$ cat src/rtl/led_ctrl_pkg.sv
// Shared constants and types for the LED arbiter.
package led_ctrl_pkg;

  localparam int LED_W           = 16;
  localparam int DEF_HOLD_CYCLES = 50_000_000;
  localparam int DEF_HB_WIDTH    = 27;

  typedef enum logic [0:0] {
    IDLE = 1'b0,
    OWN  = 1'b1
  } arb_state_e;

  // Width of a counter that must reach n-1; never narrower than one bit.
  function automatic int cnt_width(input int n);
    return (n > 1) ? $clog2(n) : 1;
  endfunction

endpackage

$ cat src/rtl/led_arbiter_if.sv
// Bundle between the status producers and the LED arbiter.
interface led_arbiter_if #(
  parameter int NUM_REQ = 4
);

  logic [NUM_REQ-1:0]                     req;
  logic [NUM_REQ*led_ctrl_pkg::LED_W-1:0] req_pattern;
  logic [NUM_REQ-1:0]                     grant;
  logic [led_ctrl_pkg::LED_W-1:0]         led;
  logic                                   busy;

  // Producer side: raises requests, watches the grant.
  modport master (
    output req, req_pattern,
    input  grant, led, busy
  );

  // Arbiter side.
  modport slave (
    input  req, req_pattern,
    output grant, led, busy
  );

endinterface

$ cat src/rtl/led_rr_pick.sv
// Combinational round-robin picker: first set bit of req at or above start,
// wrapping modulo NUM_REQ (valid for non-power-of-two counts).
module led_rr_pick #(
  parameter  int NUM_REQ = 4,
  localparam int PTR_W   = $clog2(NUM_REQ)
) (
  input  logic [NUM_REQ-1:0] req,
  input  logic [PTR_W-1:0]   start,
  output logic               valid,
  output logic [PTR_W-1:0]   winner
);

  logic [PTR_W:0]   sum;
  logic [PTR_W-1:0] idx;

  // Scan from the farthest offset down so the nearest requester wins last.
  always_comb begin
    valid  = 1'b0;
    winner = '0;
    sum    = '0;
    idx    = '0;
    for (int k = NUM_REQ - 1; k >= 0; k--) begin
      sum = {1'b0, start} + (PTR_W + 1)'(k);
      if (sum >= (PTR_W + 1)'(NUM_REQ)) begin
        sum = sum - (PTR_W + 1)'(NUM_REQ);
      end
      idx = sum[PTR_W-1:0];
      if (req[idx]) begin
        valid  = 1'b1;
        winner = idx;
      end
    end
  end

endmodule

$ cat src/rtl/led_arbiter.sv
// Round-robin owner of the 16-LED bank with a minimum display time per owner.
// Optional idle heartbeat on led[0] when LED_ARB_HEARTBEAT_EN is defined.
module led_arbiter
  import led_ctrl_pkg::*;
#(
  parameter int NUM_REQ     = 4,
  parameter int HOLD_CYCLES = DEF_HOLD_CYCLES,
  parameter int HB_WIDTH    = DEF_HB_WIDTH
) (
  input  logic          clk,
  input  logic          rst_n,
  led_arbiter_if.slave  bus
);

  localparam int PTR_W = $clog2(NUM_REQ);
  localparam int CNT_W = cnt_width(HOLD_CYCLES);
  localparam logic [CNT_W-1:0] CNT_MAX = CNT_W'(HOLD_CYCLES - 1);

  arb_state_e         state_q, state_d;
  logic [NUM_REQ-1:0] grant_q, grant_d;
  logic [LED_W-1:0]   led_q, led_d;
  logic               busy_q, busy_d;
  logic [PTR_W-1:0]   ptr_q, ptr_d;
  logic [PTR_W-1:0]   owner_q, owner_d;
  logic [CNT_W-1:0]   hold_q, hold_d;
  // Low for the first edge after reset release so no grant lands on it.
  logic               arm_q;

  logic [LED_W-1:0]   pat [NUM_REQ];
  logic [LED_W-1:0]   idle_led;
  logic [NUM_REQ-1:0] pick_req;
  logic [PTR_W-1:0]   pick_start;
  logic               pick_valid;
  logic [PTR_W-1:0]   pick_winner;

  function automatic logic [PTR_W-1:0] inc_wrap(input logic [PTR_W-1:0] v);
    return (v == PTR_W'(NUM_REQ - 1)) ? '0 : v + 1'b1;
  endfunction

  // Unflatten the pattern bus into one word per requester.
  for (genvar gi = 0; gi < NUM_REQ; gi++) begin : g_pat
    assign pat[gi] = bus.req_pattern[gi*LED_W +: LED_W];
  end

`ifdef LED_ARB_HEARTBEAT_EN
  logic [HB_WIDTH-1:0] hb_q;

  // Free-running heartbeat counter, independent of arbitration state.
  always_ff @(posedge clk or negedge rst_n) begin
    if (!rst_n) hb_q <= '0;
    else        hb_q <= hb_q + 1'b1;
  end

  assign idle_led = {{(LED_W-1){1'b0}}, hb_q[HB_WIDTH-1]};
`else
  assign idle_led = '0;
`endif

  // One picker serves both cases: from the pointer in IDLE, and from the
  // slot after the current owner (owner excluded) at expiry.
  assign pick_start = (state_q == IDLE) ? ptr_q : inc_wrap(owner_q);
  assign pick_req   = (state_q == IDLE) ? bus.req : (bus.req & ~grant_q);

  led_rr_pick #(.NUM_REQ(NUM_REQ)) u_pick (
    .req    (pick_req),
    .start  (pick_start),
    .valid  (pick_valid),
    .winner (pick_winner)
  );

  // Next-state logic for ownership, hold timer and displayed pattern.
  always_comb begin
    state_d = state_q;
    grant_d = grant_q;
    led_d   = led_q;
    busy_d  = busy_q;
    ptr_d   = ptr_q;
    owner_d = owner_q;
    hold_d  = hold_q;
    case (state_q)
      IDLE: begin
        led_d = idle_led;
        if (arm_q && pick_valid) begin
          state_d = OWN;
          owner_d = pick_winner;
          grant_d = NUM_REQ'(1) << pick_winner;
          hold_d  = '0;
          led_d   = pat[pick_winner];
          busy_d  = 1'b1;
        end
      end
      OWN: begin
        if (hold_q != CNT_MAX) begin
          hold_d = hold_q + 1'b1;
          if (bus.req[owner_q]) led_d = pat[owner_q];
        end else if (pick_valid) begin
          owner_d = pick_winner;
          grant_d = NUM_REQ'(1) << pick_winner;
          hold_d  = '0;
          led_d   = pat[pick_winner];
          ptr_d   = inc_wrap(pick_winner);
        end else if (bus.req[owner_q]) begin
          // Sole requester keeps the LEDs with the timer parked at expiry.
          led_d = pat[owner_q];
        end else begin
          state_d = IDLE;
          grant_d = '0;
          busy_d  = 1'b0;
          ptr_d   = inc_wrap(owner_q);
          led_d   = idle_led;
        end
      end
      default: begin
        state_d = IDLE;
        grant_d = '0;
        busy_d  = 1'b0;
        led_d   = '0;
      end
    endcase
  end

  // State registers; reset clears outputs immediately.
  always_ff @(posedge clk or negedge rst_n) begin
    if (!rst_n) begin
      state_q <= IDLE;
      grant_q <= '0;
      led_q   <= '0;
      busy_q  <= 1'b0;
      ptr_q   <= '0;
      owner_q <= '0;
      hold_q  <= '0;
      arm_q   <= 1'b0;
    end else begin
      state_q <= state_d;
      grant_q <= grant_d;
      led_q   <= led_d;
      busy_q  <= busy_d;
      ptr_q   <= ptr_d;
      owner_q <= owner_d;
      hold_q  <= hold_d;
      arm_q   <= 1'b1;
    end
  end

  assign bus.grant = grant_q;
  assign bus.led   = led_q;
  assign bus.busy  = busy_q;

endmodule

$ cat src/flat_wrapper.sv
// flat-port wrapper written by rule: the top's interface ports become plain ports
module led_arbiter_flat import led_ctrl_pkg::*;
#(
  parameter int NUM_REQ     = 4,
  parameter int HOLD_CYCLES = DEF_HOLD_CYCLES,
  parameter int HB_WIDTH    = DEF_HB_WIDTH
)
  (clk, rst_n, bus_req, bus_req_pattern, bus_grant, bus_led, bus_busy);
  led_arbiter_if #(.NUM_REQ(NUM_REQ)) bus_i ();
  input  logic clk;
  input  logic rst_n;
  input wire logic [$bits(bus_i.req)-1:0] bus_req;
  input wire logic [$bits(bus_i.req_pattern)-1:0] bus_req_pattern;
  output wire logic [$bits(bus_i.grant)-1:0] bus_grant;
  output wire logic [$bits(bus_i.led)-1:0] bus_led;
  output wire logic [$bits(bus_i.busy)-1:0] bus_busy;
  assign bus_i.req = bus_req;
  assign bus_i.req_pattern = bus_req_pattern;
  assign bus_grant = bus_i.grant;
  assign bus_led = bus_i.led;
  assign bus_busy = bus_i.busy;
  led_arbiter #(.NUM_REQ(NUM_REQ), .HOLD_CYCLES(HOLD_CYCLES), .HB_WIDTH(HB_WIDTH)) u_core (.clk(clk), .rst_n(rst_n), .bus(bus_i));
endmodule
$ cat config.mk
export PLATFORM = asap7
export DESIGN_NAME = led_arbiter_flat
export DESIGN_NICKNAME = d
export VERILOG_FILES = /design/src/rtl/led_ctrl_pkg.sv /design/src/rtl/led_arbiter_if.sv /design/src/rtl/led_rr_pick.sv /design/src/rtl/led_arbiter.sv /design/src/flat_wrapper.sv
export SDC_FILE = /design/constraint.sdc
export NUM_CORES = 1
export LEC_CHECK = 0
export BUFFER_PORTS_ARGS = -buffer_cell BUFx2_ASAP7_75t_R
export CORE_ASPECT_RATIO = 1.1
export CORE_MARGIN = 1
export CORE_UTILIZATION = 45
export CORNER = BC
export CTS_CLUSTER_SIZE = 10
export DETAILED_ROUTE_END_ITERATION = 12
export GPL_ROUTABILITY_DRIVEN = 0
export PLACE_DENSITY = 0.67
export SYNTH_ARGS = -nofsm -noshare
export SYNTH_HDL_FRONTEND = slang
export SYNTH_SLANG_ARGS = --single-unit
export TNS_END_PERCENT = 100
$ cat constraint.sdc
# times in ps, capacitances in fF
create_clock -name clk -period 320 [get_ports clk]
set_clock_uncertainty 10 [all_clocks]
set_input_delay 16 -clock clk [delete_from_list [all_inputs] [get_ports clk]]
set_output_delay 16 -clock clk [all_outputs]
set_load 2 [all_outputs]
# ---- After elaboration in Yosys (flattened, before gate mapping)
# Cells that the tools add are included.
dict set report classes {
  add_sub_neg 10
  magnitude_cmp 11
  eq_ne 12
  shift 1
  mux 63
  bitwise_logic 6
  reduce_logical 6
}
# cell n
set op_table {}
lappend op_table {{16-bit two-way mux} 9}
lappend op_table {{26-bit two-way mux} 3}
lappend op_table {{16-bit binary-select mux with 2-bit select} 2}
lappend op_table {{26-bit one-hot mux with 2 select lines} 1}
lappend op_table {{2-bit two-way mux} 16}
lappend op_table {{16-bit one-hot mux with 2 select lines} 1}
lappend op_table {{26-bit by 1-bit adder with 26-bit output, second input constant} 1}
lappend op_table {{26-bit != test, second input constant} 1}
lappend op_table {{4-bit two-way mux} 5}
lappend op_table {{1-bit two-way mux} 17}
lappend op_table {{3-bit >= comparator, second input constant} 5}
lappend op_table {{2-bit by 3-bit < comparator with 1-bit output, second input constant} 5}
lappend op_table {{1-bit binary-select mux with 2-bit select} 5}
lappend op_table {{2-bit != test, second input constant} 5}
lappend op_table {{3-bit != test, second input constant} 3}
lappend op_table {{3-bit AND reduction} 3}
lappend op_table {{4-bit one-hot mux with 2 select lines} 1}
lappend op_table {{2-bit by 1-bit subtractor with 2-bit output, second input constant} 4}
lappend op_table {{2-bit by 2-bit adder with 3-bit output, second input constant} 2}
lappend op_table {{2-bit NOT with 3-bit output} 2}
lappend op_table {{2-bit by 1-bit adder with 2-bit output, second input constant} 2}
lappend op_table {{4-bit bitwise AND} 1}
lappend op_table {{2-bit equality test, second input constant} 2}
lappend op_table {{4-bit NOT} 1}
lappend op_table {{10 further kinds} 12}
dict set report word_totals {
  reg_bits 53
  in_bits 70
  out_inout_bits 21
}

# ---- Depth between registers and ports, before layout
# Gate-level depths: netlist of the first run.
dict set report logic_depth {
  ltp_word 19
  depth_mapped 10
  ltp_nobuf 7
}

# ---- Modules after synthesis
# Synthesis of the first run repeated with hierarchy kept, for this count alone.
dict set report unflattened {
  cells_unflattened 559
  area_unflattened_um2 65.158
}
# mod instances cells_each area_per_inst_um2 seq_area_each_um2
set by_module_without_submodules {}
lappend by_module_without_submodules {led_arbiter 1 545 63.890 20.091}
lappend by_module_without_submodules {led_rr_pick 1 14 1.268 0.000}

# ---- Worst setup path before layout of the first run
# No wires, ideal clock.
dict set report synth_timing {
  kind {register to register}
  from {register u_core.state_q}
  to {register u_core.led_q[0], in the netlist u_core.bus.led[0]}
  setup_ps 14.7
  arrival_ps 253.8
  path_slack_ps 41.5
  path_stages_with_launch 11
  synth_period_minus_slack_ps 278.5
  cell_sequence {DFFASRHQNx1 BUFx4f OR2x2 AO21x2 OR3x1 OR2x2 AND2x2 BUFx3 BUFx3 OAI21x1 OA22x2}
}
dict set report synth_between {
  elab_chain_cells 17
}
# item line
set synth_lines {}
lappend synth_lines {{start: declaration} led_arbiter.sv:19} ;# arb_state_e state_q, state_d;
lappend synth_lines {{start signal: assignment} led_arbiter.sv:134} ;# state_q <= state_d;
lappend synth_lines {{2-bit two-way mux} led_arbiter.sv:61} ;# assign pick_start = (state_q == IDLE) ? ptr_q : inc_wrap(owner_q);
lappend synth_lines {{2-bit by 2-bit adder with 3-bit output} led_rr_pick.sv:23} ;# sum = {1'b0, start} + (PTR_W + 1)'(k);
lappend synth_lines {{3-bit >= comparator / 2-bit by 1-bit subtractor with 2-bit output (equally long branches)} {led_rr_pick.sv:24, led_rr_pick.sv:25}}
lappend synth_lines {{2-bit two-way mux} led_rr_pick.sv:24} ;# if (sum >= (PTR_W + 1)'(NUM_REQ)) begin
lappend synth_lines {{1-bit binary-select mux with 2-bit select} led_rr_pick.sv:28} ;# if (req[idx]) begin
lappend synth_lines {{1-bit two-way mux (not written as such)} led_rr_pick.sv:28}
lappend synth_lines {{2-bit two-way mux (4 in series)} led_rr_pick.sv:28}
lappend synth_lines {{2-bit NOT with 3-bit output (not written as such)} {led_arbiter.sv:88, led_arbiter.sv:100}}
lappend synth_lines {{16-bit binary-select mux with 2-bit select} {led_arbiter.sv:88, led_arbiter.sv:100}}
lappend synth_lines {{16-bit two-way mux (not written as such) (2 in series)} {led_arbiter.sv:88, led_arbiter.sv:100}}
lappend synth_lines {{16-bit two-way mux} led_arbiter.sv:96} ;# end else if (pick_valid) begin
lappend synth_lines {{16-bit two-way mux} led_arbiter.sv:93} ;# if (hold_q != CNT_MAX) begin
lappend synth_lines {{16-bit one-hot mux with 2 select lines} led_arbiter.sv:80} ;# case (state_q)
lappend synth_lines {{end signal: assignment} led_arbiter.sv:136} ;# led_q <= led_d;
lappend synth_lines {{end: declaration} led_arbiter.sv:21} ;# logic [LED_W-1:0] led_q, led_d;
# Parallel ways exist; a longest one is shown, timed or not. The select of a mux whose other input is x is not followed.
# A chain may end at the register's enable or synchronous reset.

# ---- Final worst setup path of the first run
dict set report layout_timing {
  from {register u_core.hold_q[16]}
  to {register u_core.hold_q[22]}
}
dict set report layout_between {
  elab_chain_cells 3
}
# item line
set layout_lines {}
lappend layout_lines {{start: declaration} led_arbiter.sv:25} ;# logic [CNT_W-1:0] hold_q, hold_d;
lappend layout_lines {{start signal: assignment} led_arbiter.sv:140} ;# hold_q <= hold_d;
lappend layout_lines {{26-bit by 1-bit adder with 26-bit output / 26-bit != test (equally long branches)} {led_arbiter.sv:94, led_arbiter.sv:93}}
lappend layout_lines {{26-bit two-way mux / 3-bit != test (equally long branches)} -}
lappend layout_lines {{26-bit one-hot mux with 2 select lines / 2-bit AND reduction (equally long branches)} -}
# Parallel ways exist; a longest one is shown, timed or not.

==> results by group, run 1 <==
Yosys
  – Library cells used by synthesis: 35
  – Cell type with the largest total area after synthesis: DFFASRHQNx1_ASAP7_75t_R
  – Count of warnings emitted by yosys: 1
  – Top cells by area, synth: DFFASRHQNx1_ASAP7_75t_R, AO21x1_ASAP7_75t_R, AND2x2_ASAP7_75t_R
  – Syn avg cell area: 0.129 sq um
  – Share of flip-flops with an asynchronous set or reset after synthesis: 100%
  – Count of mapped cells out of synthesis: 553
  – Post-synth top area share: 28.2%
  – Sequential element share of the synthesized area: 28.2%
  – Most used flip-flop cell after synthesis: DFFASRHQNx1_ASAP7_75t_R
  – Number of storage elements in the synthesis netlist: 53
  – Synthesized area: 71.4 sq um

Finish
  – Nets@finish: 745
  – Count of inserted antenna diode cells: 0
  – Count of fill cells added during filler insertion: 848
  – Area taken by multi-input logic gates: 44.9 sq um
  – Layout Cell Area excl Fill: 81.4 sq um
  – Layout overhead on the synthesized area: 14.0%
  – FF/Latch Area: 20.1 sq um
  – Fraction of final layout cells sized beyond drive strength 1: 40.9%

Clock tree
  – CTS Buf Count: 5
  – Cts repair resizes: 0
  – Clock tree from TritonCTS: built
  – Hold-fix buffer count after cts: 1
  – Setup repair bufs after CTS: 0
  – Number of H-tree levels: 2
  – Clock transition at the register clock pins on the worst setup and hold paths after CTS: 23 ps
  – Clock insertion delay at the later pin of the skew report: 46 ps
  – Clk buf depth: 2
  – Clock tree root driver cell: BUFx4_ASAP7_75t_R
  – CTS sink count: 53

Timing
  – Headroom to the max-slew limit: 40.1%
  – Unrepaired setup endpoints after global routing: false
  – Final period demand of the worst path: 302 ps
  – Final hold viol count: 0
  – Total count of max-transition violations in the final report: 0
  – Worst hold-check slack: 2.63 ps
  – Timing-limited maximum frequency: 3310 MHz
  – Fraction of the cycle the final worst path needs: 94.4%
  – Transition time of the tightest slew-check pin: 192 ps
  – Sum of negative setup slack: 0 ps
  – Number of endpoints failing setup at the final stage: 0

Power
  – Leak: 44.8 nW
  – Power per cell area: 5980 nW/um^2
  – Maximum ir drop on the vdd rail: 2.11 mV

Worst hold path
  – Startpoint of the lowest-slack hold path: bus_req_pattern[46]
  – Hold EP: u_core.bus.led[14]
  – Number of cells traversed by the worst hold path: 5
  – Worst min path class: input port to register

Placed design
  – Detailed placement HPWL: 1300 um
  – Port Buffer Count: 90
  – Placed cell areas: 80.6 sq um

Worst setup path
  – Capture point of the worst reg-to-reg path: u_core.hold_q[22]
  – Setup crit end kind: register
  – Register-to-register setup slack: 18 ps
  – CP Max Fanout: 23
  – Data arrival at the endpoint of the critical path: 326 ps
  – CP Launch Type: register
  – Critical path class: register to register
  – Critical path data required time: 344 ps
  – Beginning of the worst register-to-register path: u_core.hold_q[16]
  – Logic depth of the worst register-to-register path: 7

Run
  – Max-cap violations: 0

Die
  – Number of I/O pins: 91
  – Effective utilization at floorplan: 46.1%
  – Die width: 14.0 um
  – Die Area: 213 sq um
  – Area of the core region: 155 sq um
  – Floorplan die height: 15.2 um
  – Row count: 48

Global routing
  – Via count of the first global-routing pass: 5797
  – Largest net degree at the start of global routing: 54
  – First-pass GRT wire length: 2900 um
  – Overall fraction of global-route tracks in use: 10.6%
  – Gr ovfl total: 0

Drt
  – Post-route ant nets: 0
  – Routed M4 length: 199 um
  – Detailed-route DRC error count: 0
  – Sum of routed wire segments on M2: 618 um
  – Highest signal layer in the routed design: M5
  – DRC marker count from the first detailed-route iteration: 198
  – Via-per-instance ratio: 8.01
  – 1st-pass router iterations: 4
  – Overall via count from detail_route: 6174
  – Routed wire length: 1880 um
  – M3 Routed Length: 990 um
  – Routed wirelength normalized by instance count: 2.44 um

Status
  – Run status: finished, final reports clean
per-stage QoR:
stage / instances / power [mW] / worst slack [ps] / util [%]
6_report: 771 / 0.487 / 17.9 / 52.6
5_1_grt: 771 / 0.503 / 16.9 / 52.6
4_1_cts: 771 / 0.488 / 25.0 / 52.6
3_5_place_dp: 763 / 0.360 / 28.7 / 52.1
3_3_place_gp: 763 / 0.358 / 30.0 / 52.1
2_1_floorplan: 606 / 0.313 / 41.5 / -
sequential cells by signal, summed over array words and instances, names as in the netlist:
signal,flops
u_core.ptr_q,2
u_core.arm_q,1
u_core.owner_q,2
u_core.bus.busy,1
u_core.bus.grant,4
u_core.hold_q,26
u_core.bus.led,16
u_core.state_q,1
metal layers:
metal	vias to the layer above	track usage [%]
M1	2227	-
M2	3396	22.1
M3	476	23.7
M4	75	2.24
M5	0	3.26
M6	0	0
M7	-	0
worst max-delay path, cell delays in order, from the launching register on:
cell and delay [ps]:
DFFASRHQNx1_ASAP7_75t_R 59, AND4x1_ASAP7_75t_R 25, AND5x1_ASAP7_75t_R 33, AND4x2_ASAP7_75t_R 36, AO21x2_ASAP7_75t_R 25, AO21x2_ASAP7_75t_R 42, OA211x2_ASAP7_75t_R 33, OR2x2_ASAP7_75t_R 15
cells in the mapped netlist, types with 16 or more instances:
| master | instances |
|---|---|
| AO32x1_ASAP7_75t_R | 17 |
| BUFx2_ASAP7_75t_R | 32 |
| OA211x2_ASAP7_75t_R | 30 |
| AO221x1_ASAP7_75t_R | 17 |
| NAND2x1_ASAP7_75t_R | 23 |
| OAI21x1_ASAP7_75t_R | 39 |
| AOI22x1_ASAP7_75t_R | 16 |
| OA31x2_ASAP7_75t_R | 16 |
| INVx1_ASAP7_75t_R | 41 |
| AO21x1_ASAP7_75t_R | 61 |
| DFFASRHQNx1_ASAP7_75t_R | 53 |
| OA22x2_ASAP7_75t_R | 16 |
| AND2x2_ASAP7_75t_R | 58 |
where the power goes:
group / total [mW] / leakage [nW] / internal (mW) / switching, mW
Clock: 0.131 / 0.511 / 0.0424 / 0.0881
Combinational: 0.166 / 38.3 / 0.0847 / 0.0815
Sequential: 0.190 / 6.05 / 0.187 / 0.00262
worst max-delay path by stage:
stage / cells after the start / slack, ps / to / from
2_1_floorplan: 10 / 42 / u_core.bus.led[0] / u_core.state_q
3_3_place_gp: 7 / 30 / u_core.hold_q[22] / u_core.hold_q[16]
3_5_place_dp: 7 / 29 / u_core.hold_q[14] / u_core.hold_q[16]
4_1_cts: 7 / 25 / u_core.hold_q[22] / u_core.hold_q[16]
5_1_grt: 7 / 17 / u_core.hold_q[22] / u_core.hold_q[16]
6_report: 7 / 18 / u_core.hold_q[22] / u_core.hold_q[16]
cells by family (layout without fill, tap and decap cells):
family / after synthesis / after routing / share of synthesized area, %
compound gates: 236 / 236 / 40.3
xor+xnor: 7 / 7 / 1.59
simple gates: 163 / 163 / 21.1
flops: 53 / 53 / 28.2
buf+inv: 93 / 162 / 8.87
other cells: 1 / 54 / 0.0613
cell usage in the layout (no fill, tap or decap), types with 7 or more instances in the layout:
master	netlist	routed
TIEHIx1_ASAP7_75t_R	1	54
AO21x1_ASAP7_75t_R	61	61
AOI22x1_ASAP7_75t_R	16	16
AOI21x1_ASAP7_75t_R	8	8
OA31x2_ASAP7_75t_R	16	16
DFFASRHQNx1_ASAP7_75t_R	53	53
OR2x2_ASAP7_75t_R	13	13
BUFx2_ASAP7_75t_R	32	91
OA22x2_ASAP7_75t_R	16	16
AND2x2_ASAP7_75t_R	58	58
NAND2x1_ASAP7_75t_R	23	23
AO32x1_ASAP7_75t_R	17	17
OR4x1_ASAP7_75t_R	8	8
OA211x2_ASAP7_75t_R	30	30
OR3x1_ASAP7_75t_R	13	13
NOR2x1_ASAP7_75t_R	15	15
OAI21x1_ASAP7_75t_R	39	39
AO221x1_ASAP7_75t_R	17	17
INVx1_ASAP7_75t_R	41	41
AND4x1_ASAP7_75t_R	7	7
BUFx3_ASAP7_75t_R	9	20
AND3x1_ASAP7_75t_R	13	13
OA21x2_ASAP7_75t_R	10	10
area by class of cell:
class / instances / area share [%]
clock buffer: 5 / 0.627
sequential: 53 / 24.7
tie: 54 / 2.90
tap: 96 / 3.44
timing repair buffer: 113 / 10.7
multi-input combinational: 406 / 55.2
clock inverter: 2 / 0.215
inverter: 42 / 2.29
No activity file was read; power rests on OpenSTA's default activity.
==> run 2, diff against run 1 <==
--- a/config.mk
+++ b/config.mk
@@ -13,8 +13,10 @@
 export CTS_CLUSTER_SIZE = 10
 export DETAILED_ROUTE_END_ITERATION = 12
 export GPL_ROUTABILITY_DRIVEN = 0
-export PLACE_DENSITY = 0.67
+export PLACE_DENSITY = 0.68
 export SYNTH_ARGS = -nofsm -noshare
 export SYNTH_HDL_FRONTEND = slang
+export SYNTH_HIERARCHICAL = 1
+export SYNTH_MINIMUM_KEEP_SIZE = 0
 export SYNTH_SLANG_ARGS = --single-unit
 export TNS_END_PERCENT = 100
==> constraint.sdc (replaced) <==
# times in ps, capacitances in fF
create_clock -name clk -period 390 [get_ports clk]
set_clock_uncertainty 10 [all_clocks]
set_input_delay 19.5 -clock clk [delete_from_list [all_inputs] [get_ports clk]]
set_output_delay 19.5 -clock clk [all_outputs]
set_load 2 [all_outputs]
==> results by group, run 2 <==
Status
  – Run status: finished, violations left (was finished, final reports clean)
  – Violated checks: hold timing

Worst setup path
  – Biggest cell delay along the critical path: 70 ps (was 59 ps)
  – CP max-delay cell: DFFASRHQNx1_ASAP7_75t_R (unchanged)
  – Critical path class: register to register (unchanged)
  – Data arrival at the endpoint of the critical path: 361 ps (was 326 ps)
  – CP Launch Type: register (unchanged)
  – List of cells traversed by the critical path: NAND2x1 > OA21x2 > NAND2x1 > AO21x1 > OA211x2 > INVx1 > BUFx3 > NAND2x1 > OA21x2 > AO21x1 > OAI22x1 > AO21x1 (was AND4x1 > AND5x1 > AND4x2 > AO21x2 > AO21x2 > OA211x2 > OR2x2)
  – Category of cells accounting for the largest share of critical-path delay: compound AO/OA/AOI/OAI gates (was simple AND/OR/NAND/NOR gates)
  – Setup crit end kind: register (unchanged)
  – CP Max Fanout: 22 (was 23)
  – Critical path data required time: 413 ps (was 344 ps)
  – Total buffers and inverters traversed by the critical path: 2 (was 0)

Timing
  – Unrepaired setup endpoints after global routing: false (unchanged)
  – Transition time of the tightest slew-check pin: 214 ps (was 192 ps)
  – Number of endpoints failing setup at the final stage: 0 (unchanged)
  – Worst hold-check slack: -1.29 ps (was 2.63 ps)
  – Timing-limited maximum frequency: 2960 MHz (was 3310 MHz)
  – Headroom to the max-slew limit: 33.2% (was 40.1%)
  – Fraction of the cycle the final worst path needs: 86.6% (was 94.4%)
  – Sum of negative setup slack: 0 ps (unchanged)
  – Final period demand of the worst path: 338 ps (was 302 ps)
  – Final hold viol count: 2 (was 0)
  – Total count of max-transition violations in the final report: 0 (unchanged)

Yosys
  – Xor-xnor portion of the synthesized cell area: 1.48% (was 1.59%)
  – Post-synthesis share of cell area spent on full adders, half adders and majority gates: 0% (unchanged)
  – Synthesized-area fraction occupied by ao, oa, aoi and oai cells: 33.7% (was 40.3%)
  – Share of flip-flops with an asynchronous set or reset after synthesis: 100% (unchanged)
  – Cell type with the largest total area after synthesis: DFFASRHQNx1_ASAP7_75t_R (unchanged)
  – Synthesized area: 65.2 sq um (was 71.4 sq um)
  – Count of mapped cells out of synthesis: 559 (was 553)
  – Cell with the most instances after synthesis: AO21x1_ASAP7_75t_R (unchanged)
  – Most used flip-flop cell after synthesis: DFFASRHQNx1_ASAP7_75t_R (unchanged)
  – Count of warnings emitted by yosys: 34 (was 1)
  – Post-synth top area share: 30.8% (was 28.2%)
  – Simple-Gate Fraction of Synth Area: 24.3% (was 21.1%)
  – Sequential element share of the synthesized area: 30.8% (was 28.2%)
  – Library cells used by synthesis: 31 (was 35)
  – Main combinational cell family by area after synthesis: compound AO/OA/AOI/OAI gates (unchanged)
  – Ranking of synthesized cells by instance count: AO21x1_ASAP7_75t_R, INVx1_ASAP7_75t_R, NAND2x1_ASAP7_75t_R, DFFASRHQNx1_ASAP7_75t_R, OA211x2_ASAP7_75t_R (was AO21x1_ASAP7_75t_R, AND2x2_ASAP7_75t_R, DFFASRHQNx1_ASAP7_75t_R, INVx1_ASAP7_75t_R, OAI21x1_ASAP7_75t_R)
  – Syn avg cell area: 0.117 sq um (was 0.129 sq um)
  – Number of storage elements in the synthesis netlist: 53 (unchanged)
  – Top cells by area, synth: DFFASRHQNx1_ASAP7_75t_R, AO21x1_ASAP7_75t_R, OA211x2_ASAP7_75t_R (was DFFASRHQNx1_ASAP7_75t_R, AO21x1_ASAP7_75t_R, AND2x2_ASAP7_75t_R)

Die
  – Floorplan die height: 14.6 um (was 15.2 um)
  – Area of the core region: 142 sq um (was 155 sq um)
  – Die Area: 197 sq um (was 213 sq um)
  – Number of I/O pins: 91 (unchanged)
  – Effective utilization at floorplan: 46.0% (was 46.1%)
  – Row count: 46 (was 48)
  – Die width: 13.5 um (was 14.0 um)

Placed design
  – Placed cell count: 767 (was 763)
  – Port Buffer Count: 90 (unchanged)
  – Detailed placement HPWL: 1150 um (was 1300 um)

Finish
  – Layout overhead on the synthesized area: 16.0% (was 14.0%)
  – Area taken by multi-input logic gates: 38.7 sq um (was 44.9 sq um)
  – Count of fill cells added during filler insertion: 821 (was 848)
  – Top library cells by usage in the layout, fill and taps aside: BUFx2_ASAP7_75t_R, AO21x1_ASAP7_75t_R, INVx1_ASAP7_75t_R, NAND2x1_ASAP7_75t_R, TIEHIx1_ASAP7_75t_R (was BUFx2_ASAP7_75t_R, AO21x1_ASAP7_75t_R, AND2x2_ASAP7_75t_R, TIEHIx1_ASAP7_75t_R, DFFASRHQNx1_ASAP7_75t_R)
  – Max reg flops: 26 (unchanged)
  – Final Non-Filler Cells: 776 (was 771)
  – Fraction of final layout cells sized beyond drive strength 1: 33.6% (was 40.9%)
  – Count of inserted antenna diode cells: 0 (unchanged)
  – Largest register by flop count: u_core/hold_q (was u_core.hold_q)
  – Most frequent standard cell in the layout excluding fill and tap cells: BUFx2_ASAP7_75t_R (unchanged)
  – Nets@finish: 753 (was 745)
  – FF/Latch Area: 20.1 sq um (unchanged)

Global routing
  – M4 usage: 2.42% (was 2.24%)
  – M3 demand-to-capacity share in global routing: 20.0% (was 23.7%)
  – Overall fraction of global-route tracks in use: 9.19% (was 10.6%)
  – First-pass GRT wire length: 2360 um (was 2900 um)
  – Via count of the first global-routing pass: 5057 (was 5797)
  – Grt peak-use layer: M3 (unchanged)
  – Largest net degree at the start of global routing: 70 (was 54)
  – M2 demand-to-capacity share in global routing: 19.4% (was 22.1%)
  – Gr ovfl total: 0 (unchanged)

Clock tree
  – CTS Buf Count: 5 (unchanged)
  – Cts repair resizes: 0 (unchanged)
  – Clock tree root driver cell: BUFx4_ASAP7_75t_R (unchanged)
  – CTS sink count: 53 (unchanged)
  – Clk buf depth: 2 (unchanged)
  – Clock tree from TritonCTS: built (unchanged)
  – Hold-fix buffer count after cts: 1 (unchanged)
  – Clock insertion delay at the later pin of the skew report: 46 ps (about the same)
  – Number of H-tree levels: 2 (unchanged)
  – Setup repair bufs after CTS: 0 (unchanged)
  – Clock transition at the register clock pins on the worst setup and hold paths after CTS: 24 ps (was 23 ps)

Power
  – Power per cell area: 20100 nW/um^2 (was 5980 nW/um^2)
  – Leak: 38.6 nW (was 44.8 nW)
  – Power, Total: 1.52 mW (was 487 uW)
  – Maximum ir drop on the vdd rail: 5.59 mV (was 2.11 mV)

Run
  – Max-cap violations: 0 (unchanged)

Drt
  – Routed wirelength normalized by instance count: 1.91 um (was 2.44 um)
  – Overall via count from detail_route: 5378 (was 6174)
  – Routed wire length: 1480 um (was 1880 um)
  – Post-route ant nets: 0 (unchanged)
  – DRC marker count from the first detailed-route iteration: 119 (was 198)
  – Detailed-route DRC error count: 0 (unchanged)
  – 1st-pass router iterations: 4 (unchanged)
  – Via-per-instance ratio: 6.93 (was 8.01)

Worst hold path
  – Worst min path class: input port to asynchronous set/reset pin (was input port to register)
-- run 2: cell count changes in the layout (fill, tap and decap cells not counted), moves of 17 or more --
cell | before | now
INVx1_ASAP7_75t_R | 41 | 77
NAND2x1_ASAP7_75t_R | 23 | 58
AND2x2_ASAP7_75t_R | 58 | 27
AO21x1_ASAP7_75t_R | 61 | 90
OAI21x1_ASAP7_75t_R | 39 | 11
OA21x2_ASAP7_75t_R | 10 | 34
NOR2x1_ASAP7_75t_R | 15 | 38
AO32x1_ASAP7_75t_R | 17 | 0
-- run 2: per-stage QoR --
step	util (%)	hold WS, ps	setup WS [ps]	instance area (sq um)
floorplan	-	-7.40	52.2	67.5
global placement	52.8	29.0	70.0	74.7
detailed placement	52.8	30.3	64.7	74.7
CTS	53.4	8.83	61.7	75.6
global route	53.4	8.35	41.8	75.6
finish	53.4	-1.29	52.1	75.6
-- run 2: cell type report --
class                           count  share of cell area (%)
Clock buffer                        6                   0.906
Timing Repair Buffer              100                    9.89
Tap cell                           92                    3.55
Inverter                           78                    4.53
Multi-Input combinational cell    391                    51.2
Tie cell                           54                    3.12
Clock inverter                      2                   0.212
Sequential cell                    53                    26.6
-- run 2: layer usage --
metal  up-vias  wire (um)
M5           0         61
M3         297        771
M6           0          0
M4          57        126
M1        2103          -
M2        2921        522
M7           -          0
-- run 2: final timing paths --
| path | start | endpoint | slack, ps | depth (start not counted) |
|---|---|---|---|---|
| worst max-delay path | u_core/state_q | u_core/bus.led[8] | 52 | 12 |
| worst min-delay path | rst_n | u_core/hold_q[2] | -1 | 2 |
| worst max register to register | u_core/state_q | u_core/bus.led[8] | 52 | 12 |
| worst min register to register | u_core/hold_q[5] | u_core/hold_q[5] | 31 | 1 |
| max in group asynchronous | rst_n | u_core/bus.led[11] | 320 | 2 |
| min in group clk | bus_req_pattern[35] | u_core/bus.led[3] | 9 | 6 |
-- run 2: kinds of logic (layout without fill, tap and decap cells) --
family                 Yosys count  count (layout)
XOR/XNOR                         6               6
flip-flops                      53              53
other                            1              54
buffers and inverters          114             186
AO/OA/AOI/OAI                  208             208
AND/OR/NAND/NOR                177             177
-- run 2: power breakdown --
part | switching, mW | leakage (nW) | internal [mW]
sequential | 0.0426 | 5.93 | 0.266
clock | 0.0695 | 0.647 | 0.0457
combinational | 0.552 | 32.0 | 0.544
total | 0.664 | 38.6 | 0.855
==> run 3, diff against run 2 <==
--- a/config.mk
+++ b/config.mk
@@ -8,12 +8,11 @@
 export BUFFER_PORTS_ARGS = -buffer_cell BUFx2_ASAP7_75t_R
 export CORE_ASPECT_RATIO = 1.1
 export CORE_MARGIN = 1
-export CORE_UTILIZATION = 45
+export CORE_UTILIZATION = 37
 export CORNER = BC
 export CTS_CLUSTER_SIZE = 10
 export DETAILED_ROUTE_END_ITERATION = 12
 export GPL_ROUTABILITY_DRIVEN = 0
-export PLACE_DENSITY = 0.68
 export SYNTH_ARGS = -nofsm -noshare
 export SYNTH_HDL_FRONTEND = slang
 export SYNTH_HIERARCHICAL = 1
==> results by group, run 3 (same netlist as run 2, synthesis figures left out) <==
Timing
  – Final period demand of the worst path: 355 ps (was 338 ps)
  – Sum of negative setup slack: 0 ps (unchanged)
  – Unrepaired setup endpoints after global routing: false (unchanged)
  – Headroom to the max-slew limit: 32.8% (was 33.2%)
  – Total count of max-transition violations in the final report: 0 (unchanged)
  – Fraction of the cycle the final worst path needs: 91.0% (was 86.6%)
  – Number of endpoints failing setup at the final stage: 0 (unchanged)
  – Transition time of the tightest slew-check pin: 215 ps (was 214 ps)
  – Final hold viol count: 10 (was 2)
  – Worst hold-check slack: -8.44 ps (was -1.29 ps)
  – Timing-limited maximum frequency: 2820 MHz (was 2960 MHz)

Die
  – Die width: 14.7 um (was 13.5 um)
  – Die Area: 233 sq um (was 197 sq um)
  – Number of I/O pins: 91 (unchanged)
  – Row count: 51 (was 46)
  – Floorplan die height: 15.9 um (was 14.6 um)
  – Effective utilization at floorplan: 37.6% (was 46.0%)
  – Area of the core region: 173 sq um (was 142 sq um)

Drt
  – Detailed-route DRC error count: 0 (unchanged)
  – DRC marker count from the first detailed-route iteration: 117 (was 119)
  – Overall via count from detail_route: 5338 (was 5378)
  – Via-per-instance ratio: 6.83 (was 6.93)
  – 1st-pass router iterations: 4 (unchanged)
  – Post-route ant nets: 0 (unchanged)
  – M3 Routed Length: 792 um (was 771 um)
  – Routed wirelength normalized by instance count: 1.94 um (was 1.91 um)
  – Routed wire length: 1520 um (was 1480 um)
  – Sum of routed wire segments on M2: 567 um (was 522 um)
  – Routed M4 length: 90 um (was 126 um)

Clock tree
  – Clock transition at the register clock pins on the worst setup and hold paths after CTS: 25 ps (was 24 ps)
  – Clk buf depth: 2 (unchanged)
  – Clock insertion delay at the later pin of the skew report: 46 ps (about the same)
  – Clock tree from TritonCTS: built (unchanged)
  – Clock tree root driver cell: BUFx4_ASAP7_75t_R (unchanged)
  – Hold-fix buffer count after cts: 0 (was 1)
  – CTS Buf Count: 5 (unchanged)
  – CTS sink count: 53 (unchanged)
  – Number of H-tree levels: 2 (unchanged)
  – Setup repair bufs after CTS: 0 (unchanged)
  – Cts repair resizes: 0 (unchanged)

Worst setup path
  – Capture point of the worst reg-to-reg path: u_core/bus.led[15] (was u_core/bus.led[8])
  – List of cells traversed by the critical path: OA21x2 > AO21x1 > AOI21x1 > OA22x2 > INVx1 > OA211x2 > AO21x1 > OAI22x1 > AO21x1 (was NAND2x1 > OA21x2 > NAND2x1 > AO21x1 > OA211x2 > INVx1 > BUFx3 > NAND2x1 > OA21x2 > AO21x1 > OAI22x1 > AO21x1)
  – Critical path data required time: 413 ps (about the same)
  – Data arrival at the endpoint of the critical path: 378 ps (was 361 ps)
  – Setup crit end kind: register (unchanged)
  – CP max-delay cell: DFFASRHQNx1_ASAP7_75t_R (unchanged)
  – Most frequent cell on the critical path: AO21x1_ASAP7_75t_R
  – CP Max Fanout: 21 (was 22)
  – Biggest cell delay along the critical path: 81 ps (was 70 ps)
  – Last element of the critical path: u_core/bus.led[15] (was u_core/bus.led[8])
  – CP Launch Type: register (unchanged)
  – Beginning of the worst register-to-register path: u_core/state_q (unchanged)
  – Worst setup path startpoint: u_core/state_q (unchanged)
  – Register-to-register setup slack: 35 ps (was 52 ps)
  – Critical path class: register to register (unchanged)
  – Logic depth of the worst register-to-register path: 9 (was 12)

Status
  – Run status: finished, violations left (unchanged)
  – Violated checks: hold timing (unchanged)

Finish
  – Nets@finish: 749 (was 753)
  – Max reg flops: 26 (unchanged)
  – Count of inserted antenna diode cells: 0 (unchanged)
  – Fraction of final layout cells sized beyond drive strength 1: 33.2% (was 33.6%)
  – Top library cells by usage in the layout, fill and taps aside: BUFx2_ASAP7_75t_R, AO21x1_ASAP7_75t_R, INVx1_ASAP7_75t_R, NAND2x1_ASAP7_75t_R, TIEHIx1_ASAP7_75t_R (unchanged)
  – Most frequent standard cell in the layout excluding fill and tap cells: BUFx2_ASAP7_75t_R (unchanged)
  – Layout overhead on the synthesized area: 15.8% (was 16.0%)
  – Share of the core filled with cells in the final layout: 43.6% (was 53.4%)
  – Largest register by flop count: u_core/hold_q (unchanged)
  – Count of fill cells added during filler insertion: 946 (was 821)

Global routing
  – Overall fraction of global-route tracks in use: 8.06% (was 9.19%)
  – First-pass GRT wire length: 2450 um (was 2360 um)
  – Via count of the first global-routing pass: 5234 (was 5057)
  – Gr ovfl total: 0 (unchanged)
  – Largest net degree at the start of global routing: 70 (unchanged)

Placed design
  – Detailed placement HPWL: 1140 um (was 1150 um)
  – Port Buffer Count: 90 (unchanged)

Power
  – Maximum ir drop on the vdd rail: 4.13 mV (was 5.59 mV)
  – Leak: 38.2 nW (was 38.6 nW)
  – Power per cell area: 19900 nW/um^2 (was 20100 nW/um^2)

Worst hold path
  – Worst min path class: input port to asynchronous set/reset pin (unchanged)

Run
  – Max-cap violations: 0 (unchanged)
## run 3: cell types whose count changed in the layout (fill, tap and decap cells not counted)
cell / change
INVx4_ASAP7_75t_R: +1
INVx3_ASAP7_75t_R: -1
BUFx8_ASAP7_75t_R: -1
BUFx3_ASAP7_75t_R: -3
## run 3: final cells by class
class                      count  area [sq um]  area share, %
clock buffer                   6         0.583          0.773
timing repair buffer          96          7.14           9.46
sequential                    53          20.1           26.6
multi-input combinational    391          38.7           51.3
clock inverter                 2         0.175          0.232
inverter                      78          3.43           4.54
tie                           54          2.36           3.13
tap                          102          2.97           3.94
## run 3: per-layer routing
| layer | track usage (%) | vias to the layer above | share of wire (%) |
|---|---|---|---|
| M7 | 0 | - | 0 |
| M6 | 0 | 0 | 0 |
| M5 | 2.72 | 0 | 4.4 |
| M4 | 1.76 | 69 | 5.9 |
| M3 | 17.6 | 250 | 52 |
| M2 | 16.9 | 2924 | 37 |
| M1 | - | 2095 | - |
## run 3: how the worst min path moves through the flow
stage,start,end,cells past startpoint
2_1_floorplan,rst_n,u_core/arm_q,0
3_3_place_gp,u_core/hold_q[5],u_core/hold_q[5],1
3_5_place_dp,u_core/hold_q[5],u_core/hold_q[5],1
4_1_cts,rst_n,u_core/bus.led[9],1
5_1_grt,rst_n,u_core/bus.led[11],1
6_report,rst_n,u_core/bus.led[11],1
## run 3: power breakdown
part	total (mW)	internal [mW]	switching, mW	leakage, nW
sequential	0.310	0.266	0.0439	5.93
clock	0.109	0.0377	0.0714	0.554
combinational	1.09	0.538	0.548	31.7
## run 3: stage by stage
| stage | worst slack, ps | cells | cell area, sq um | power [mW] | hold slack [ps] |
|---|---|---|---|---|---|
| after floorplan | 52.2 | 612 | 67.5 | 1.27 | -7.40 |
| after global placement | 49.4 | 774 | 74.7 | 1.39 | 29.1 |
| after detailed placement | 46.0 | 774 | 74.7 | 1.40 | 29.4 |
| after CTS | 41.6 | 782 | 75.5 | 1.50 | 2.33 |
| after global routing | 25.9 | 782 | 75.5 | 1.56 | 4.23 |
| final | 35.0 | 782 | 75.5 | 1.50 | -8.44 |
## run 3: worst max-delay path, delay by kind of cell (launching register included)
family	cells	cell delay (ps)
buf+inv	1	45
flops	1	81
compound gates	8	196
